==> config.mk <==
export PLATFORM = ihp-sg13g2
export DESIGN_NAME = uart_tx_fifo
export DESIGN_NICKNAME = d
export VERILOG_FILES = /design/src/rtl/uart_tx_fifo.sv
export SDC_FILE = /design/constraint.sdc
export NUM_CORES = 1
export LEC_CHECK = 0
export BUFFER_PORTS_ARGS = -buffer_cell sg13g2_buf_2
export CAP_MARGIN = 20
export CORE_MARGIN = 20
export CORE_UTILIZATION = 45
export DETAILED_ROUTE_END_ITERATION = 6
export PLACE_DENSITY = 0.69
export SETUP_SLACK_MARGIN = 0.02
export SYNTH_ARGS = -nofsm -noshare
export SYNTH_HDL_FRONTEND = slang
export SYNTH_SLANG_ARGS = --single-unit
==> constraint.sdc <==
create_clock -name clk -period 1.6 [get_ports clk]
set_clock_uncertainty 0.2 [all_clocks]
set_input_delay 0.24 -clock clk [delete_from_list [all_inputs] [get_ports clk]]
set_output_delay 0.24 -clock clk [all_outputs]
set_load 0.1 [all_outputs]
==> src/rtl/uart_tx_fifo.sv <==
// uart_tx_fifo: circular byte queue that feeds uart_tx one byte at a time.
// Ports: clk/rst_n; wr_en/wr_data push side; flush clears queued bytes;
//   full/empty/level/overflow status; uart_tx_send/data/done/busy link.
module uart_tx_fifo #(
  parameter int DEPTH  = 16,
  parameter int ADDR_W = 4
) (
  input  logic              clk,
  input  logic              rst_n,
  input  logic              wr_en,
  input  logic [7:0]        wr_data,
  input  logic              flush,
  output logic              full,
  output logic              empty,
  output logic [ADDR_W:0]   level,
  output logic              overflow,
  output logic              uart_tx_send,
  output logic [7:0]        uart_tx_data,
  input  logic              uart_tx_done,
  input  logic              uart_tx_busy
);

  localparam logic [1:0] S_IDLE = 2'd0;
  localparam logic [1:0] S_SEND = 2'd1;
  localparam logic [1:0] S_WAIT = 2'd2;

  localparam logic [ADDR_W:0]   FULL_CNT = (ADDR_W+1)'(DEPTH);
  localparam logic [ADDR_W:0]   CNT_ONE  = 1;
  localparam logic [ADDR_W-1:0] PTR_ONE  = 1;

  logic [7:0]        r_mem [DEPTH];
  logic [ADDR_W-1:0] r_wr_ptr;
  logic [ADDR_W-1:0] r_rd_ptr;
  logic [ADDR_W:0]   r_count;
  logic [1:0]        r_state;
  logic              r_overflow;
  logic              r_send;
  logic [7:0]        r_data;

  logic w_full;
  logic w_empty;
  logic w_push;
  logic w_pop;

  assign w_full  = (r_count == FULL_CNT);
  assign w_empty = (r_count == '0);

  // Full is judged on the registered count, so a pop in the
  // same cycle never makes room for a write.
  assign w_push = wr_en && !w_full && !flush;
  assign w_pop  = (r_state == S_IDLE) && !w_empty &&
                  !uart_tx_busy && !flush;

  always_ff @(posedge clk) begin
    if (w_push) begin
      r_mem[r_wr_ptr] <= wr_data;
    end
  end

  always_ff @(posedge clk or negedge rst_n) begin
    if (!rst_n) begin
      r_wr_ptr   <= '0;
      r_rd_ptr   <= '0;
      r_count    <= '0;
      r_overflow <= 1'b0;
    end else begin
      r_overflow <= wr_en && w_full && !flush;
      if (flush) begin
        r_wr_ptr <= '0;
        r_rd_ptr <= '0;
        r_count  <= '0;
      end else begin
        if (w_push) begin
          r_wr_ptr <= r_wr_ptr + PTR_ONE;
        end
        if (w_pop) begin
          r_rd_ptr <= r_rd_ptr + PTR_ONE;
        end
        if (w_push && !w_pop) begin
          r_count <= r_count + CNT_ONE;
        end else if (w_pop && !w_push) begin
          r_count <= r_count - CNT_ONE;
        end
      end
    end
  end

  // Flush leaves the sequencer alone so an in-flight byte finishes.
  always_ff @(posedge clk or negedge rst_n) begin
    if (!rst_n) begin
      r_state <= S_IDLE;
      r_send  <= 1'b0;
      r_data  <= 8'h00;
    end else begin
      r_send <= 1'b0;
      case (r_state)
        S_IDLE: begin
          if (w_pop) begin
            r_data  <= r_mem[r_rd_ptr];
            r_send  <= 1'b1;
            r_state <= S_SEND;
          end
        end
        S_SEND: r_state <= S_WAIT;
        S_WAIT: begin
          if (uart_tx_done) begin
            r_state <= S_IDLE;
          end
        end
        default: r_state <= S_IDLE;
      endcase
    end
  end

  assign full         = w_full;
  assign empty        = w_empty;
  assign level        = r_count;
  assign overflow     = r_overflow;
  assign uart_tx_send = r_send;
  assign uart_tx_data = r_data;

endmodule

# After elaboration in Yosys (flattened, before gate mapping)
# Memories as Yosys holds them, arrays and structs flattened. A register that Yosys moved wholly into a read port is not among the register bits.
# Cells that the tools add are included.
[op_classes]
add_sub_neg = 4
n_eq_ne = 5
n_mux = 14
reduce_logical = 23
[ops]
columns = ["op", "count"]
rows = [
  ["4-bit two-way mux", 4],
  ["5-bit two-way mux", 3],
  ["1-bit logical AND", 9],
  ["4-bit by 1-bit adder with 4-bit output, second input constant", 2],
  ["1-bit zero test", 7],
  ["2-bit case mux with 3 select lines", 1],
  ["5-bit by 1-bit adder with 5-bit output, second input constant", 1],
  ["5-bit equality test, second input constant", 1],
  ["5-bit zero test", 1],
  ["5-bit by 1-bit subtractor with 5-bit output, second input constant", 1],
  ["1-bit two-way mux", 4],
  ["2-bit two-way mux", 2],
  ["2-bit != test, second input constant", 2],
  ["2-bit AND reduction", 2],
  ["2-bit nonzero test", 2],
  ["3-bit nonzero test", 1],
  ["2-bit by 1-bit equality test with 1-bit output, second input constant", 1],
  ["2-bit equality test, second input constant", 1],
  ["2-bit zero test", 1],
]
[word_totals]
regBits = 17
ram_bits = 128
out_inout_bits = 17
elab_cells = 53
n_memories = 1
[mem_list]
columns = ["memory", "depth", "word_bits", "read_ports", "rd_clocked_by_memory_dff", "wr", "line_no", "text"]
rows = [
  ["r_mem", 16, 8, 1, 1, 1, "31", "logic [7:0] r_mem [DEPTH];"],
]

# Logic depth before layout (Yosys ltp)
# Gate-level depths: netlist of the first run.
[depth]
word_depth = 9
ltp_mapped = 9
depth_no_buf = 6

# Worst setup path after synthesis of the first run
# Ideal clock, no wire load.
[synth_timing]
kind = "reg-to-reg"
start = "register r_count[2], in the netlist level[2]"
end = "memory r_mem[12][0]"
setup_ns = 0.122
arrival_time_ns = 1.696
slack_ns = -0.418
path_stages_with_launch = 9
n_path_buf = 3
period_less_slack_ns = 2.018
path_cell_list = "dfrbpq_1 buf_8 or4_1 buf_4 nor2_2 nor4_2 nand3_1 buf_4 mux2_1"
[synth_between]
elab_chain_len = 6
[synth_rtl]
columns = ["item", "line_no", "text"]
rows = [
  ["from (decl)", "34", "logic [ADDR_W:0] r_count;"],
  ["from (signal assigned)", "80", "r_count <= r_count + CNT_ONE;"],
  ["from (signal assigned)", "82", "r_count <= r_count - CNT_ONE;"],
  ["5-bit equality test", "45", "assign w_full = (r_count == FULL_CNT);"],
  ["named net full", "13", "output logic full,"],
  ["1-bit zero test", "50", "assign w_push = wr_en && !w_full && !flush;"],
  ["1-bit logical AND (2 in a row)", "50", ""],
  ["1-bit two-way mux", "55", "if (w_push) begin"],
  ["1-bit two-way mux (implied by the code)", "56", "r_mem[r_wr_ptr] <= wr_data;"],
  ["to (decl)", "31", ""],
]
# The timed path passes the listed nets, and every way through them passes these cells.

# Worst setup path after layout of the first run
[layout_timing]
start = "input flush"
end = "memory r_mem[14][6]"
[layout_between]
elab_chain_len = 4
[layout_rtl]
columns = ["item", "line_no", "text"]
rows = [
  ["from (decl)", "12", "input logic flush,"],
  ["1-bit zero test", "50", ""],
  ["1-bit logical AND", "50", ""],
  ["1-bit two-way mux", "55", ""],
  ["1-bit two-way mux (implied by the code)", "56", ""],
]
# No other way between the ends.

==> metrics.md, run 1 <==
| Metric | Value |
|---|---|
| Inserted Diodes | 0 |
| Worst-Skew Late Latency | 0.37 ns |
| Status | complete, but fails checks |
| Area Overhead vs Synth | 23.5% |
| Antenna viol nets, final | 0 |
| GPL Wtd Cong | 0.485 |
| Tapcell Cnt | 0 |
| Critical Path End Type | register |
| Worst slew pin tran | 0.362 ns |
| Largest net degree at the start of global routing | 17 |
| HP Class | input port to async pin |
| Violated checks | fanout limit |
| Nets | 750 |
| Max-Cap Viols | 0 |
| Worst-path clk slew | 0.03 ns |
| Ratio of cells with drive above 1 in the final layout | 16.6% |
| Final cell utilization of the core | 57.2% |
| Post-synthesis sequential area ratio | 56.9% |
| Pins Over Slew Limit | 0 |
| Inst Count DP | 670 |
| Worst Path Max Fanout | 8 |
| RSZ-0062 raised after global routing | yes |
| DRT Pass-1 Iters | 5 |
| Post-Place Setup Slack | 0.0344 ns |
| Rel. slew slack | 85.6% |
| # setup viols final | 0 |
| Via count | 4388 |
| First-pass GRT wire length | 35000 um |
| Vias in the first global route | 4821 |
| H-Tree Depth | 5 |
| Die width | 211 um |
| CP Launch Type | input port |
| Worst path arrival time | 1.59 ns |
| DIE AREA | 44600 um^2 |
| Synth Cell Area | 13200 um^2 |
| Num ports | 31 |
| WP data required | 1.65 ns |
| Post-layout instance count excluding filler cells | 742 |
| Die Y | 211 um |
| RR Startpoint | level[2] |
| Final Hold Fails | 0 |
| Initial Utilization | 46.3% |
| DRC | 0 |
| Setup_tns | 0 ns |
| CTS tree | built |
| Clock Path Buffers | 3 |
| Total CTS buffers | 49 |
| # clock sinks | 153 |
| CP Launch Point | flush |
| FF+latch count, synth | 153 |
| Fillers | 1406 |
| Tcrit/Tclk final | 96.6% |
| Max IR drop VDD | 8090 uV |
| YS warnings | 1 |
| PortBufs | 30 |
| GRT Residual Overflow | 0 |
| Footprint of the multi-input gates | 4970 um^2 |
| Site Rows | 44 |
| Min Tclk post-route | 1.55 ns |
| Post-DP HPWL | 16400 um |
| Root Buffer | buf_8 |
| Post-layout power | 0.0115 W |
| Core area | 28400 um^2 |
| P_leak | 882 nW |
| Setup Crit Path Kind | input port to register |
| Max-fanout violation count | 1 |
| Post-synth cell types | 35 |
| Initial DRC Count | 184 |
| Maximum clock rate | 647 MHz |
| Average cell area after synthesis | 26.4 um^2 |
| Via-per-instance ratio | 5.91 |
| Mapped Cells | 499 |
| PD cells | 705 nW/um^2 |
| Top FF cell, synth | dfrbpq_1 |
| DRT Wirelength | 22800 um |
| Gr usage total | 7.01% |
| Setup WS post-layout | 0.0539 ns |
| Routed WL per cell | 30.7 um |
| Antenna violations before repair | 0 |
| Reg area | 7500 um^2 |
what timing repair did:
action,CTS,global route
pin swaps,0,5
setup buffers,0,4
resized for setup,6,9
hold buffers,11,0
endpoints found under the hold margin,28,0
endpoints found under the setup margin,4,66
report_power, final:
| part | internal (W) | total, W | switching, W |
|---|---|---|---|
| registers | 0.00573 | 0.00591 | 0.000173 |
| clock network | 0.00298 | 0.00430 | 0.00132 |
| logic | 0.000524 | 0.00126 | 0.000735 |
synthesized netlist by cell type (all sizes together) (6+ instances only):
cell,count,area share (%)
o21ai,6,0.41
buf,57,5.0
nor2b,6,0.41
mux2,137,19
nor2,20,1.1
nand3,7,0.48
mux4,37,11
nand2b,6,0.45
inv,10,0.41
nand2,12,0.66
xnor2,6,0.66
nor3,8,0.66
dfrbpq,153,57
through the flow:
step | hold WS, ns | cell area (um^2)
after detailed placement | 0.0991 | 14400
after global placement | 0.0879 | 14400
final | 0.0721 | 16300
after floorplan | 0.0690 | 14200
after global routing | 0.0489 | 16300
after CTS | 0.0463 | 16200
worst max-delay path, stage by stage:
cell,delay [ns]
dlygate4sd3_1,0.36
buf_2,0.09
nand2b_2,0.11
a21oi_1,0.12
and3_2,0.22
nand3_1,0.09
buf_2,0.19
mux2_1,0.18
metal layers:
layer | vias to the layer above | part of all wire (%) | GRT usage (%) | wire length (um)
Metal5 | - | 0 | 0 | 0
Metal4 | 0 | 1.6 | 0.0397 | 358
Metal3 | 66 | 44 | 11.4 | 9970
Metal2 | 1994 | 55 | 17.2 | 12400
Metal1 | 2328 | - | - | -
cell usage in the layout (no fill, tap or decap), drive strengths merged, types with 3 or more instances in the layout:
cell type and n:
o21ai 6, a21oi 5, a221oi 5, nor4 5
buf 155, nand3 7, and2 3, nor2 20
inv 17, nand2 12, nor3 8, tiehi 128
nor2b 6, xnor2 6, dfrbpq 153, or4 3
dlygate4sd3 11, nand2b 6, mux2 137, mux4 37
kinds of logic after synthesis:
| kind of cell | share of synthesized area, % |
|---|---|
| muxes | 29.6 |
| xor gates and xnor gates | 0.882 |
| DFF | 56.9 |
| other | 0.0551 |
| buffers and inverters | 5.45 |
| and+or+nand+nor | 5.47 |
| AOI/OAI and AO/OA | 1.67 |
final timing paths:
path,slack (ns),end,cells past startpoint
max,0.05,r_mem[14][6],8
min,0.07,r_wr_ptr[0],2
max reg2reg,0.10,r_mem[14][6],6
min reg2reg,0.10,r_state[1],1
max in group asynchronous,1.06,uart_tx_data[4],2
min in group clk,0.10,r_state[1],1
sequential cells by signal, indices dropped and copies added (netlist names):
register	count
level	5
overflow	1
r_mem	128
r_rd_ptr	4
r_state	2
r_wr_ptr	4
uart_tx_data	8
uart_tx_send	1
layout make-up:
cell class | count | share of cell area [%]
clock buffer | 50 | 9.29
clock inverter | 7 | 0.234
inverter | 10 | 0.335
multi-input combinational | 278 | 30.6
sequential | 153 | 46.1
tie | 128 | 5.71
timing repair buffer | 116 | 7.74
No activity file was read; power rests on OpenSTA's default activity.
==> run 2: changes to the inputs <==
CELL_PAD_IN_SITES_DETAIL_PLACEMENT = 2   (was unset)
CELL_PAD_IN_SITES_GLOBAL_PLACEMENT = 2   (was unset)
PLACE_DENSITY = 0.85   (was 0.69)
==> run 2 against run 1 <==
  * The run still ends with fanout limit unresolved
  * Core utilization is 0.36 points higher
  * Sequential power hardly changed
  * First-iteration DRC count is 0.54% higher
  * Die area stayed put
  * Clock power hardly changed
  * Count of clock-buffer cells in the layout is 1 lower
  * Hold slack worse by 0.036 ns
  * Sequential share of layout area is 0.29 points lower
  * Register-to-register slack worse by 0.06 ns
  * Worst setup slack worse by 0.015 ns
  * Global-route usage is 1.5 points higher
  * Critical path type is now register to register
==> metrics.md, run 2 (synthesized netlist as in run 1, its figures left out) <==
| Metric | Value |
|---|---|
| DIE AREA | 44600 um^2 (unchanged) |
| CTS tree | built (unchanged) |
| Commonest non-fill, non-tap cell in the layout | dfrbpq_1 (unchanged) |
| Gr usage total | 8.50% (was 7.01%) |
| # setup viols final | 0 (unchanged) |
| Critical-path cell list | buf_1 > nor4_2 > a21o_1 > inv_1 > buf_1 > and2_1 > a221oi_1 (was dlygate4sd3_1 > buf_2 > nand2b_2 > a21oi_1 > and3_2 > nand3_1 > buf_2 > mux2_1) |
| Inserted Diodes | 0 (unchanged) |
| Metal2 wire length | 16900 um (was 12400 um) |
| Antenna viol nets, final | 0 (unchanged) |
| GRT Residual Overflow | 0 (unchanged) |
| Status | complete, but fails checks (unchanged) |
| Metal3 usage | 12.0% (was 11.4%) |
| Post-DP HPWL | 19100 um (was 16400 um) |
| Root Buffer | buf_8 (unchanged) |
| Detail Route Metal3 WL | 11200 um (was 9970 um) |
| Initial DRC Count | 185 (was 184) |
| Worst-Skew Late Latency | 0.37 ns (about the same) |
| Setup Crit Path Kind | register to register (was input port to register) |
| Worst-path clk slew | 0.03 ns (about the same) |
| Nets | 754 (was 750) |
| Violated checks | fanout limit (unchanged) |
| CP endpoint | uart_tx_data[4] (was r_mem[14][6]) |
| DRC | 0 (unchanged) |
| HP Class | input port to register (was input port to async pin) |
| Worst slew pin tran | 0.410 ns (was 0.362 ns) |
| Critical Path End Type | register (unchanged) |
| Max-fanout violation count | 1 (unchanged) |
| Initial Utilization | 46.3% (unchanged) |
| Final cell utilization of the core | 57.6% (was 57.2%) |
| PD cells | 708 nW/um^2 (was 705 nW/um^2) |
| R2r setup slk | 0.04 ns (was 0.10 ns) |
| Ratio of cells with drive above 1 in the final layout | 17.4% (was 16.6%) |
| Rel. slew slack | 83.6% (was 85.6%) |
| Slowest stage cell, crit path | a21o_1 (was dlygate4sd3_1) |
| Routed WL per cell | 38.0 um (was 30.7 um) |
| Post-layout instance count excluding filler cells | 745 (was 742) |
| Reg area | 7500 um^2 (unchanged) |
| WP data required | 1.62 ns (was 1.65 ns) |
| WP buf/inv | 3 (unchanged) |
| PortBufs | 30 (unchanged) |
| DRT Wirelength | 28300 um (was 22800 um) |
| First-pass GRT wire length | 41900 um (was 35000 um) |
| Via-per-instance ratio | 6.31 (was 5.91) |
| Reg2reg end | uart_tx_data[4] (was r_mem[14][6]) |
| Gr busiest metal | Metal2 (unchanged) |
| Fillers | 1512 (was 1406) |
| Tcrit/Tclk final | 97.6% (was 96.6%) |
| Vias in the first global route | 5163 (was 4821) |
| WP depth | 7 (was 8) |
| Pins Over Slew Limit | 0 (unchanged) |
| Worst Reg-to-Reg Cells | 7 (was 6) |
| Via count | 4701 (was 4388) |
| P_leak | 868 nW (was 882 nW) |
| Post-Place Setup Slack | 0.0184 ns (was 0.0344 ns) |
| Post-layout power | 0.0116 W (was 0.0115 W) |
| CP Launch Type | register (was input port) |
| Crit path largest cell delay | 0.22 ns (was 0.36 ns) |
| Metal4 Use GR | 0.0595% (was 0.0397%) |
| Worst path arrival time | 1.58 ns (was 1.59 ns) |
| Cell repeated most along the worst path | buf_1 (was buf_2) |
| H-Tree Depth | 5 (unchanged) |
| Site Rows | 44 (unchanged) |
| Most frequent cells in the layout | dfrbpq_1, mux2_1, tiehi (unchanged) |
| Setup WS post-layout | 0.0386 ns (was 0.0539 ns) |
| Area Overhead vs Synth | 24.3% (was 23.5%) |
| Core area | 28400 um^2 (unchanged) |
| Final Hold Slack | 0.0359 ns (was 0.0721 ns) |
| Max-Cap Viols | 0 (unchanged) |
| Min Tclk post-route | 1.56 ns (was 1.55 ns) |
| Clock Path Buffers | 3 (unchanged) |
| Die Y | 211 um (unchanged) |
| Cell family with most CP delay | compound AO/OA/AOI/OAI gates (was buffers and inverters) |
| Maximum clock rate | 640 MHz (was 647 MHz) |
| Metal2 usage | 23.2% (was 17.2%) |
| RSZ-0062 raised after global routing | yes (unchanged) |
| Die width | 211 um (unchanged) |
| Metal4 wire length | 276 um (was 358 um) |
| Inst Count DP | 675 (was 670) |
| Final Hold Fails | 0 (unchanged) |
| GPL Wtd Cong | 0.484 (was 0.485) |
| DRT Pass-1 Iters | 4 (was 5) |
| Tapcell Cnt | 0 (unchanged) |
| # clock sinks | 153 (unchanged) |
| Largest net degree at the start of global routing | 17 (unchanged) |
| Antenna violations before repair | 0 (unchanged) |
| Most flops, register | r_mem (unchanged) |
| Num ports | 31 (unchanged) |
| Worst Path Max Fanout | 6 (was 8) |
| Max IR drop VDD | 9500 uV (was 8090 uV) |
| Footprint of the multi-input gates | 4970 um^2 (unchanged) |
| RR Startpoint | level[1] (was level[2]) |
| Total CTS buffers | 49 (unchanged) |
| Max FFs per register | 128 (unchanged) |
| CP Launch Point | level[1] (was flush) |
run 2: cell types whose count changed in the layout (fill, tap and decap cells not counted), sizes merged:
| cell | change |
|---|---|
| buf | +4 |
| dlygate4sd3 | -1 |
run 2: where the power goes:
| group | switching (W) | internal (W) | total [W] |
|---|---|---|---|
| clock network | 0.00134 | 0.00298 | 0.00432 |
| logic | 0.000816 | 0.000530 | 0.00135 |
| registers | 0.000182 | 0.00573 | 0.00592 |
run 2: timing repair:
item / in CTS / in global routing
gates resized for setup: 7 / 11
cloned: 0 / 0
pin swaps: 1 / 2
setup endpoints to repair: 3 / 65
setup buffers: 1 / 3
endpoints found under the hold margin: 27 / 0
hold buffers: 10 / 0
run 2: worst min path at each step:
stage / start / cells after the start / to / slack (ns)
global placement: uart_tx_data[7] / 2 / uart_tx_data[7] / 0.1
global route: wr_en / 4 / overflow / 0.03
finish: wr_en / 4 / overflow / 0.04
floorplan: r_state[0] / 1 / r_state[1] / 0.07
CTS: wr_en / 4 / overflow / 0.02
detailed placement: uart_tx_data[7] / 2 / uart_tx_data[7] / 0.10
run 2: area by class of cell:
type                       count  share of cell area [%]
clock buffer                  49                    9.19
clock inverter                 7                   0.233
inverter                      10                   0.344
multi-input combinational    278                    30.4
sequential                   153                    45.8
tie                          128                    5.68
timing repair buffer         120                    8.35
run 2: routing by layer:
layer | share of wire (%) | up-vias
Metal1 | - | 2333
Metal3 | 39 | 64
Metal5 | 0.039 | -
Metal4 | 0.97 | 2
Metal2 | 60 | 2302
run 2: worst register-to-register path, stage by stage, from the launching register on:
cell and delay [ns]:
dfrbpq_2 0.21, buf_1 0.09, nor4_2 0.17, a21o_1 0.22
inv_1 0.09, buf_1 0.15, and2_1 0.13, a221oi_1 0.15
run 2: metrics by stage:
stage | instance area [um^2] | setup TNS, ns
after detailed placement | 14500 | 0
final | 16400 | 0
after global placement | 14500 | 0
after CTS | 16300 | 0
after global routing | 16400 | -0.309
after floorplan | 14200 | -14.87
==> run 3: changes to the inputs <==
CORE_ASPECT_RATIO = 1.2   (was unset)
==> run 3 against run 2 <==
  * The run still ends with fanout limit unresolved
  * Die area up 0.13%
  * Cell count up 0.81%
  * Global-route usage up 0.25 points
  * Maximum frequency down 0.27%
  * Design area up 0.33%
  * Combinational power about the same
  * Clock power about the same
  * Core utilization up 0.43 points
  * Sequential cell count unchanged
  * Power up 0.10%
  * Count of clock-buffer cells in the layout unchanged
  * Critical path type is now register to output port
  * Critical endpoint is now full
==> metrics.md, run 3 (synthesized netlist as in run 1, its figures left out) <==
| Metric | Value |
|---|---|
| Status | complete, but fails checks (unchanged) |
| Violated checks | fanout limit (unchanged) |
| Worst slew pin tran | 0.395 ns (was 0.410 ns) |
| Via-per-instance ratio | 6.35 (was 6.31) |
| # clock sinks | 153 (unchanged) |
| Core area | 28300 um^2 (was 28400 um^2) |
| Num ports | 31 (unchanged) |
| Initial DRC Count | 225 (was 185) |
| Tcrit/Tclk final | 97.9% (was 97.6%) |
| HP Class | input port to register (unchanged) |
| Worst path arrival time | 1.13 ns (was 1.58 ns) |
| Largest net degree at the start of global routing | 17 (unchanged) |
| Reg2reg end | r_rd_ptr[2] (was uart_tx_data[4]) |
| Vias in the first global route | 5138 (was 5163) |
| Post-layout power | 0.0116 W (about the same) |
| Max IR drop VDD | 18300 uV (was 9500 uV) |
| Area Overhead vs Synth | 24.7% (was 24.3%) |
| Inserted Diodes | 0 (unchanged) |
| RSZ-0062 raised after global routing | yes (unchanged) |
| Clock Path Buffers | 3 (unchanged) |
| DRT Pass-1 Iters | 4 (unchanged) |
| Die width | 196 um (was 211 um) |
| Site Rows | 48 (was 44) |
| Final cell utilization of the core | 58.0% (was 57.6%) |
| Inst Count DP | 677 (was 675) |
| Post-DP HPWL | 19200 um (was 19100 um) |
| Tapcell Cnt | 0 (unchanged) |
| Max-fanout violation count | 1 (unchanged) |
| Via count | 4772 (was 4701) |
| Design area | 16400 um^2 (about the same) |
| DIE AREA | 44600 um^2 (about the same) |
| Initial Utilization | 46.5% (was 46.3%) |
| Maximum clock rate | 639 MHz (was 640 MHz) |
| Setup Crit Path Kind | register to output port (was register to register) |
| Max-Cap Viols | 0 (unchanged) |
| RR Startpoint | level[2] (was level[1]) |
| Routed WL per cell | 38.8 um (was 38.0 um) |
| Worst-path clk slew | 0.03 ns (about the same) |
| Total CTS buffers | 49 (unchanged) |
| GRT Residual Overflow | 0 (unchanged) |
| Die Y | 227 um (was 211 um) |
| Critical Path End Type | output port (was register) |
| PortBufs | 30 (unchanged) |
| PD cells | 706 nW/um^2 (was 708 nW/um^2) |
| Pins Over Slew Limit | 0 (unchanged) |
| WP data required | 1.16 ns (was 1.62 ns) |
| First-pass GRT wire length | 42800 um (was 41900 um) |
| Post-DP Area | 14400 um^2 (was 14500 um^2) |
| Min Tclk post-route | 1.57 ns (was 1.56 ns) |
| Final Hold Slack | 0.0404 ns (was 0.0359 ns) |
| P_leak | 860 nW (was 868 nW) |
| Detail Route Metal3 WL | 11000 um (was 11200 um) |
| Final Hold Fails | 0 (unchanged) |
| Metal4 wire length | 626 um (was 276 um) |
| CP Launch Type | register (unchanged) |
| Ratio of cells with drive above 1 in the final layout | 18.0% (was 17.4%) |
| Gr usage total | 8.75% (was 8.50%) |
| Post-layout instance count excluding filler cells | 751 (was 745) |
| Nets | 760 (was 754) |
| Max FFs per register | 128 (unchanged) |
| Antenna viol nets, final | 0 (unchanged) |
| CTS tree | built (unchanged) |
| Worst-Skew Late Latency | 0.38 ns (was 0.37 ns) |
| Rel. slew slack | 84.3% (was 83.6%) |
| H-Tree Depth | 5 (unchanged) |
| Commonest non-fill, non-tap cell in the layout | dfrbpq_1 (unchanged) |
| Antenna violations before repair | 0 (unchanged) |
| R2r setup slk | 0.04 ns (about the same) |
| Most frequent cells in the layout | dfrbpq_1, mux2_1, tiehi (unchanged) |
| Root Buffer | buf_8 (unchanged) |
| Worst Reg-to-Reg Cells | 8 (was 7) |
| DRT Wirelength | 29100 um (was 28300 um) |
| GPL Wtd Cong | 0.489 (was 0.484) |
| CP endpoint | full (was uart_tx_data[4]) |
| CP Launch Point | level[2] (was level[1]) |
| # setup viols final | 0 (unchanged) |
| Worst Path Max Fanout | 3 (was 6) |
| Most flops, register | r_mem (unchanged) |
| Fillers | 1493 (was 1512) |
| Metal2 wire length | 17500 um (was 16900 um) |
| DRC | 0 (unchanged) |
==> run 3: cell count changes in the layout (fill, tap and decap cells not counted), sizes merged <==
cell  delta
buf      +6
==> run 3: how the worst min path moves through the flow <==
stage,start,to,slack (ns),cells after the start
finish,flush,overflow,0.04,4
global route,wr_data[7],r_mem[14][7],0.03,3
CTS,flush,overflow,0.002,4
detailed placement,r_state[0],r_state[1],0.09,1
global placement,r_state[0],r_state[1],0.08,1
floorplan,r_state[0],r_state[1],0.07,1
==> run 3: layout make-up <==
cell class / count / area (um^2) / area share, %
timing repair buffer: 126 / 1400 / 8.51
multi-input combinational: 278 / 4990 / 30.4
clock inverter: 7 / 38.1 / 0.232
sequential: 153 / 7500 / 45.7
clock buffer: 49 / 1500 / 9.16
inverter: 10 / 56.2 / 0.343
tie: 128 / 929 / 5.66
==> run 3: repair_timing <==
item,4_1_cts,5_1_grt
endpoints found under the hold margin,24,0
cloned,0,0
hold buffers,10,0
pin swaps,2,2
gates resized for setup,5,29
endpoints found under the setup margin,2,82
setup buffers,5,3
==> run 3: critical path: stages (launching register included) <==
cell	delay, ns
dfrbpq_2	0.19
or4_1	0.26
nor2_2	0.16
buf_8	0.15
==> run 3: power breakdown <==
part	internal, W	total [W]	switching, W
Sequential	0.00573	0.00590	0.000170
Clock	0.00298	0.00434	0.00136
Combinational	0.000545	0.00135	0.000803
Total	0.00926	0.0116	0.00234
==> run 3: per-stage QoR <==
step	setup WS [ns]	TNS (ns)
2_1_floorplan	-0.247	-14.87
3_3_place_gp	0.0382	0
3_5_place_dp	0.0193	0
4_1_cts	0.0261	0
5_1_grt	-0.0693	-0.406
6_report	0.0344	0
==> run 3: routing by layer <==
| metal | global-route usage, % | part of all wire (%) | vias to the layer above |
|---|---|---|---|
| Metal5 | 0 | 0 | - |
| Metal4 | 0.260 | 2.1 | 0 |
| Metal3 | 11.9 | 38 | 96 |
| Metal2 | 24.3 | 60 | 2339 |
| Metal1 | - | - | 2337 |
